## config.mk

```make
export PLATFORM = ihp-sg13g2
export DESIGN_NAME = tmds_lane_serializer_flat
export DESIGN_NICKNAME = d
export VERILOG_FILES = /design/src/rtl/tmds_lane_serializer_if.sv /design/src/rtl/tmds_lane_serializer.sv /design/src/flat_wrapper.sv
export SDC_FILE = /design/constraint.sdc
export NUM_CORES = 1
export LEC_CHECK = 0
export BUFFER_PORTS_ARGS = -buffer_cell sg13g2_buf_1
export CORE_MARGIN = 35
export CORE_UTILIZATION = 53
export CTS_BUF_LIST = sg13g2_buf_16
export DETAILED_ROUTE_END_ITERATION = 10
export HOLD_SLACK_MARGIN = 0.05
export PLACE_DENSITY = 0.74
export SLEW_MARGIN = 20
export SYNTH_ARGS = -nofsm -noshare
export SYNTH_HDL_FRONTEND = slang
export SYNTH_SLANG_ARGS = --single-unit
```

## constraint.sdc

```tcl
create_clock -name bit_clock -period 1.1 [get_ports bit_clock]
set_input_delay 0 -clock bit_clock [delete_from_list [all_inputs] [get_ports bit_clock]]
set_output_delay 0 -clock bit_clock [all_outputs]
set_load 0.05 [all_outputs]
```

## src/rtl/tmds_lane_serializer_if.sv

```systemverilog
// Word input stream for the multi-lane serializer: valid/ready handshake plus all lane words.
interface tmds_lane_serializer_if #(
    parameter int unsigned CHANNELS   = 3,
    parameter int unsigned WORD_WIDTH = 10
);
    logic                           in_valid;
    logic                           in_ready;
    logic [CHANNELS*WORD_WIDTH-1:0] in_data;

    modport master (output in_valid, output in_data, input in_ready);
    modport slave  (input in_valid, input in_data, output in_ready);
endinterface

```

## src/rtl/tmds_lane_serializer.sv

```systemverilog
// Multi-lane word serializer: word FIFO feeding per-lane shift registers that emit
// BITS_PER_CLK bits per lane per clock, with idle-word insertion on starvation.
module tmds_lane_serializer #(
    parameter int unsigned           CHANNELS         = 3,
    parameter int unsigned           WORD_WIDTH       = 10,
    parameter int unsigned           BITS_PER_CLK     = 2,
    parameter int unsigned           FIFO_DEPTH       = 4,
    parameter logic [WORD_WIDTH-1:0] IDLE_WORD        = 10'b1101010100,
    parameter bit                    LSB_FIRST        = 1'b1,
    parameter logic [15:0]           UFLOW_COUNT_INIT = 16'h0000
) (
    input  logic                               bit_clock,
    input  logic                               reset_n,
    input  logic                               enable,
    tmds_lane_serializer_if.slave              in_bus,
    output logic [CHANNELS*BITS_PER_CLK-1:0]   ser_data,
    output logic                               word_strobe,
    output logic                               underflow,
    output logic [15:0]                        underflow_count,
    output logic [$clog2(FIFO_DEPTH):0]        fifo_level
);
    localparam int unsigned P  = WORD_WIDTH / BITS_PER_CLK;
    localparam int unsigned PW = (P > 1) ? $clog2(P) : 1;
    localparam int unsigned AW = (FIFO_DEPTH > 1) ? $clog2(FIFO_DEPTH) : 1;
    localparam int unsigned LW = AW + 1;
    localparam int unsigned DW = CHANNELS * WORD_WIDTH;
    localparam logic [PW-1:0] LAST_PHASE = PW'(P - 1);

    logic [DW-1:0]                        mem [FIFO_DEPTH];
    logic [AW-1:0]                        wr_ptr;
    logic [AW-1:0]                        rd_ptr;
    logic [LW-1:0]                        level_nxt;
    logic [DW-1:0]                        head;
    logic [PW-1:0]                        phase;
    logic [CHANNELS-1:0][WORD_WIDTH-1:0]  sr;
    logic                                 push;
    logic                                 load;
    logic                                 pop;

    // Handshake and word-boundary decode; a word pushed this cycle is never popped this cycle
    assign push = in_bus.in_valid & in_bus.in_ready;
    assign load = enable & (phase == LAST_PHASE);
    assign pop  = load & (fifo_level != '0);
    assign head = mem[rd_ptr];

    // FIFO storage (data only, no reset needed)
    always_ff @(posedge bit_clock) begin
        if (push) begin
            mem[wr_ptr] <= in_bus.in_data;
        end
    end

    // Occupancy after this cycle's push/pop
    always_comb begin
        level_nxt = fifo_level;
        if (push && !pop) begin
            level_nxt = fifo_level + LW'(1);
        end else if (!push && pop) begin
            level_nxt = fifo_level - LW'(1);
        end
    end

    // FIFO pointers, level and registered ready
    always_ff @(posedge bit_clock or negedge reset_n) begin
        if (!reset_n) begin
            wr_ptr          <= '0;
            rd_ptr          <= '0;
            fifo_level      <= '0;
            in_bus.in_ready <= 1'b1;
        end else begin
            if (push) wr_ptr <= wr_ptr + AW'(1);
            if (pop)  rd_ptr <= rd_ptr + AW'(1);
            fifo_level      <= level_nxt;
            in_bus.in_ready <= (level_nxt != LW'(FIFO_DEPTH));
        end
    end

    // Bit phase within the current word; reset to the last phase so the first enabled edge loads
    always_ff @(posedge bit_clock or negedge reset_n) begin
        if (!reset_n) begin
            phase <= LAST_PHASE;
        end else if (enable) begin
            phase <= load ? '0 : phase + PW'(1);
        end
    end

    // Lane shift registers: load head word (or idle token) at word boundary, else shift toward output end
    always_ff @(posedge bit_clock or negedge reset_n) begin
        if (!reset_n) begin
            sr <= '0;
        end else if (load) begin
            sr <= pop ? head : {CHANNELS{IDLE_WORD}};
        end else if (enable) begin
            for (int c = 0; c < CHANNELS; c++) begin
                sr[c] <= LSB_FIRST ? (sr[c] >> BITS_PER_CLK) : (sr[c] << BITS_PER_CLK);
            end
        end
    end

    // Output end of each shift register, earliest bit in the lane LSB (pure flop outputs)
    always_comb begin
        ser_data = '0;
        for (int k = 0; k < CHANNELS; k++) begin
            for (int j = 0; j < BITS_PER_CLK; j++) begin
                ser_data[k*BITS_PER_CLK + j] = LSB_FIRST ? sr[k][j] : sr[k][WORD_WIDTH-1-j];
            end
        end
    end

    // Load strobe, underflow pulse and saturating underflow counter
    always_ff @(posedge bit_clock or negedge reset_n) begin
        if (!reset_n) begin
            word_strobe     <= 1'b0;
            underflow       <= 1'b0;
            underflow_count <= UFLOW_COUNT_INIT;
        end else begin
            word_strobe <= load;
            underflow   <= load & ~pop;
            if (load && !pop && (underflow_count != 16'hFFFF)) begin
                underflow_count <= underflow_count + 16'd1;
            end
        end
    end
endmodule

```

## src/flat_wrapper.sv

```systemverilog
// flat-port wrapper written by rule: the top's interface ports become plain ports
module tmds_lane_serializer_flat 
#(
    parameter int unsigned           CHANNELS         = 3,
    parameter int unsigned           WORD_WIDTH       = 10,
    parameter int unsigned           BITS_PER_CLK     = 2,
    parameter int unsigned           FIFO_DEPTH       = 4,
    parameter logic [WORD_WIDTH-1:0] IDLE_WORD        = 10'b1101010100,
    parameter bit                    LSB_FIRST        = 1'b1,
    parameter logic [15:0]           UFLOW_COUNT_INIT = 16'h0000
)
  (bit_clock, reset_n, enable, ser_data, word_strobe, underflow, underflow_count, fifo_level, in_bus_in_valid, in_bus_in_data, in_bus_in_ready);
  tmds_lane_serializer_if #(.CHANNELS(CHANNELS), .WORD_WIDTH(WORD_WIDTH)) in_bus_i ();
  input  logic bit_clock;
  input  logic reset_n;
  input  logic enable;
  output logic [CHANNELS*BITS_PER_CLK-1:0] ser_data;
  output logic word_strobe;
  output logic underflow;
  output logic [15:0] underflow_count;
  output logic [$clog2(FIFO_DEPTH):0] fifo_level;
  input wire logic [$bits(in_bus_i.in_valid)-1:0] in_bus_in_valid;
  input wire logic [$bits(in_bus_i.in_data)-1:0] in_bus_in_data;
  output wire logic [$bits(in_bus_i.in_ready)-1:0] in_bus_in_ready;
  assign in_bus_i.in_valid = in_bus_in_valid;
  assign in_bus_i.in_data = in_bus_in_data;
  assign in_bus_in_ready = in_bus_i.in_ready;
  tmds_lane_serializer #(.CHANNELS(CHANNELS), .WORD_WIDTH(WORD_WIDTH), .BITS_PER_CLK(BITS_PER_CLK), .FIFO_DEPTH(FIFO_DEPTH), .IDLE_WORD(IDLE_WORD), .LSB_FIRST(LSB_FIRST), .UFLOW_COUNT_INIT(UFLOW_COUNT_INIT)) u_core (.bit_clock(bit_clock), .reset_n(reset_n), .enable(enable), .in_bus(in_bus_i), .ser_data(ser_data), .word_strobe(word_strobe), .underflow(underflow), .underflow_count(underflow_count), .fifo_level(fifo_level));
endmodule
```

## After elaboration in Yosys (flattened, before gate mapping)

Memories as Yosys holds them, arrays and structs flattened.
Cells that the tools add are included.

- Flip-flop bits (word level): 59
- Bits in writable memories: 120
- Bits of input ports: 34
- Logic and storage cells: 42
- Memories kept: 1

Memory list:

| memory | depth | width | rd ports | clocked after memory_dff | wr ports | RTL line | text |
|---|---|---|---|---|---|---|---|
| u_core.mem | 4 | 30 | 1 | 0 | 1 | tmds_lane_serializer.sv:29 | `logic [DW-1:0] mem [FIFO_DEPTH];` |

- Add/subtract/negate cells: 6
- Equal/unequal tests: 3
- Mux-type cells: 8
- Bitwise operators: 5
- Reductions and logical operators: 8

Operators by type and width:

| operator | count |
|---|---|
| $mux 30 | 3 |
| $add 16x1->16 const B | 1 |
| $ne 16x16->1 const B | 1 |
| $mux 3 | 3 |
| $add 3x1->3 const B | 2 |
| $add 2x1->2 const B | 2 |
| $and 1x1->1 | 4 |
| $logic_and 1x1->1 | 4 |
| $eq 3x3->1 const B | 1 |
| $ne 3x3->1 const B | 1 |
| $reduce_bool 3->1 | 1 |
| $sub 3x1->3 const B | 1 |
| $logic_not 1->1 | 2 |
| $mux 1 | 2 |
| $reduce_bool 2->1 | 1 |
| $not 1->1 | 1 |

## Longest topological paths before layout

- Word-level depth: 7
- Depth in mapped cells: 8
- Mapped depth without buffers: 6

## Worst setup path before layout

No wires, ideal clock.

- Path kind: register to register
- From: register u_core.underflow_count[1]
- To: register u_core.underflow_count[13]
- Library setup time: 0.121 ns
- Arrival: 1.236 ns
- Path slack: -0.257 ns
- Stages on the path, launching flop included: 7
- Clock period less this slack: 1.357 ns
- Cells stage by stage: dfrbpq_1 > and4_1 > and4_1 > nor2b_2 > buf_8 > nand4_1 > mux2_1

- Cells in the longest elaborated chain, start to end: 2
- Elaborated cells on any way between the ends: 3
- Classes of those cells: add/sub: 1; eq/ne: 1; reduce/logical: 1

Ends and longest elaborated chain:

| item | RTL line | text |
|---|---|---|
| start, declared | tmds_lane_serializer.sv:19 | `output logic [15:0] underflow_count,` |
| start signal, assigned | tmds_lane_serializer.sv:120 | `underflow_count <= underflow_count + 16'd1;` |
| parallel branches: the longest is 2 deep, another holds $add 16x1->16 | -- |  |

Parallel ways; which one is timed is not known.
A chain may end at the register's enable or synchronous reset.

## Worst setup path after layout

- From: register u_core.underflow_count[0]
- To: register u_core.underflow_count[11]

Same word-level chain as after synthesis.

==> impl_results.md <==
* Worst Skew at roughly 7.8 ps
* Hold Crit Class: in2reg
* Slew headroom at 0.898
* Core Util, Final at 0.733
* Count leader, synth: dfrbpq_1
* CTS HTree Levels at 5
* GP Congestion at 0.512
* Skew-Pair Late Insertion Delay at around 290 ps
* Startpoint types: register
* VDD IR max at around 17 mV
* Clk sinks at around 180
* Share of cells above drive strength 1 at 0.144
* Initial antenna violation count at 0
* Clk slew on worst S/H paths at about 20 ps
* Register area at ~9000 um2
* DRT iter0 DRCs at 196
* Die ar. at 55600 um2
* Final hold violations at 0
* Multi-input gate area at 5410 um2
* Yosys cell types at 31
* FILL cells at about 990
* WL Metal3 at around 12 mm
* Effective utilization at floorplan at 0.541
* CP Class: reg2reg
* Synth Area per Inst at ~24 um2
* Die width at 236 um
* Total core area at roughly 27000 um2
* GRT Util Overall at 0.0651
* Fmax at a little under 900 MHz
* Post-DRT Antenna Nets at 0
* Pwr per Cell Area at between 1500 and 2000 nW/um2
* Syn Std Cell Area at around 15000 um2
* Antenna Cells at 0
* Detailed Routing Iterations Pass 1 at 4
* IO buf count at between 60 and 70
* Rows at 43
* Crit share post-route at 1.02
* Post-synth top cells: 179 x dfrbpq_1, 124 x mux2_1, 41 x nor2_1
* Main synth FF type: dfrbpq_1
* Total CTS buffers at just under 50
* Yosys top cell area share at 0.603
* Largest net degree at the start of global routing at 17
* Post-DP HPWL at ~19 mm
* Metal4 wire len at roughly 470 um
* Die Span Y at ~240 um
* Synth area leader: dfrbpq_1
* Worst-Margin Slew at between 200 and 300 ps
* Max Slew Vio Count at 0
* Max-Cap Viols at 0
* Root Driver: buf_16
* Flop2flop setup slack at -30 ps
* Pleak at around 0.65 uW
* Vias per cell at 6.01
* Vias in the first global route at 5946
* CTS max path bufs at 3
* Io pins at between 60 and 70
* Post-route worst setup slack at -26.8 ps
* Setup-failing EPs final at 5
* Worst Path Arrival at around 1300 ps
* CP max FO at 7
* First-pass GRT wire length at 41.7 mm
* Status: finished with violations
* Seq/Total Area, Yosys at 0.603
* Mapped Cells at approximately 600
* Via total after detailed routing at 5561
* Final nets at 949
* Failing checks: fanout limit, setup timing
* Top Metal Used: Metal4
* Max-fanout violation count at 1
* WL final at between 20 and 30 mm
* Worst EP required at ~1300 ps
* Yosys warning total at 1
* # DRC at 0
* Worst slack, placed at -76.9 ps
* Well tap count at 0
* Per-cell routed wire length at 29.4 um
* WL Metal2 at 15.2 mm
* Final min period at about 1100 ps
* Area contributors post-synth: dfrbpq_1 60%, mux2_1 15%, mux4_1 7.9%, nor2_1 2.0%, buf_1 1.8%
* Post-synthesis register bit count at approximately 180
* Area Growth Syn to Fin at 35.5%
* CP Capture Type: register
* Grt ovf at 0
* RSZ-0062 raised after global routing: true
* Clock tree from TritonCTS: built
[power by group]
group | total, uW | switching, uW | internal (uW)
clock network | 8920 | 2440 | 6480
logic | 6970 | 2890 | 4070
registers | 13800 | 1050 | 12700
[repair_timing]
action | in CTS | in global routing
setup buffers | 0 | 8
hold buffers | 32 | 0
hold endpoints to repair | 123 | 0
setup endpoints to repair | 41 | 107
pin swaps | 4 | 9
gates resized for setup | 15 | 26
[logic make-up (layout without fill, tap and decap cells)]
group / count (synthesis) / in the layout / share of synthesized area
compound gates: 55 / 55 / 0.0405
flops: 179 / 179 / 0.603
xor+xnor: 14 / 14 / 0.0140
simple gates: 133 / 133 / 0.0784
other cells: 1 / 120 / 0.000499
mux: 154 / 154 / 0.233
buf+inv: 60 / 271 / 0.0308
[registers in the layout, indices dropped and copies added (netlist names), 2 cells and up]
name	flops
u_core.fifo_level	3
u_core.ser_data	6
u_core.phase	3
u_core.rd_ptr	2
u_core.mem	120
u_core.sr	24
u_core.underflow_count	16
u_core.wr_ptr	2
[metal layers]
metal   up-vias  track usage
Metal5        -            0
Metal2     2604        0.167
Metal3      106        0.100
Metal4        0     0.000157
Metal1     2851            -
[worst paths after layout]
check,start,to,depth (start not counted)
hold reg to reg,u_core.sr[19]$_DFFE_PN0P_,u_core.sr[19]$_DFFE_PN0P_,2
setup reg to reg,u_core.underflow_count[0]$_DFFE_PN0P_,u_core.underflow_count[11]$_DFFE_PN0P_,7
setup / recovery,u_core.underflow_count[0]$_DFFE_PN0P_,u_core.underflow_count[11]$_DFFE_PN0P_,7
min in group asynchronous,reset_n,u_core.word_strobe$_DFF_PN0_,2
hold / removal,in_bus_in_valid,u_core.wr_ptr[1]$_DFFE_PN0P_,5
max in group asynchronous,reset_n,u_core.underflow_count[0]$_DFFE_PN0P_,4
[through the flow]
step,cells,cell area (um2),TNS (ps),hold slack (ps),power [uW]
CTS,918,19500,-22.7,58.8,29600
floorplan,715,15500,-671,97.0,18300
finish,926,19700,-84.4,123,29700
detailed placement,824,16600,-269,233,20400
global route,926,19700,-1050,112,30700
global placement,824,16600,0,227,20200
[placed cells by master (no fill, tap or decap), drive strengths merged, types with 11 or more instances in the layout]
| cell | count |
|---|---|
| buf | 212 |
| nand2 | 28 |
| o21ai | 23 |
| a221oi | 15 |
| nand3 | 25 |
| dlygate4sd3 | 32 |
| a21oi | 14 |
| mux2 | 124 |
| inv | 27 |
| xnor2 | 11 |
| nand2b | 12 |
| nor2 | 41 |
| dfrbpq | 179 |
| tiehi | 120 |
| mux4 | 30 |
[worst max-delay path, cell delays in order (launching register included)]
cell and delay, ps:
dfrbpq_2 180, and4_1 170, and4_1 160, nor2b_2 170, buf_8 120, buf_1 80
a21oi_2 70, a21oi_2 60
[area by class of cell]
cell class / count / area share
inverter: 14 / 0.00414
sequential: 179 / 0.446
timing repair buffer: 195 / 0.115
tie: 120 / 0.0442
clock buffer: 49 / 0.113
multi-input combinational: 356 / 0.274
clock inverter: 13 / 0.00359
(Power assumes the default switching activity.)
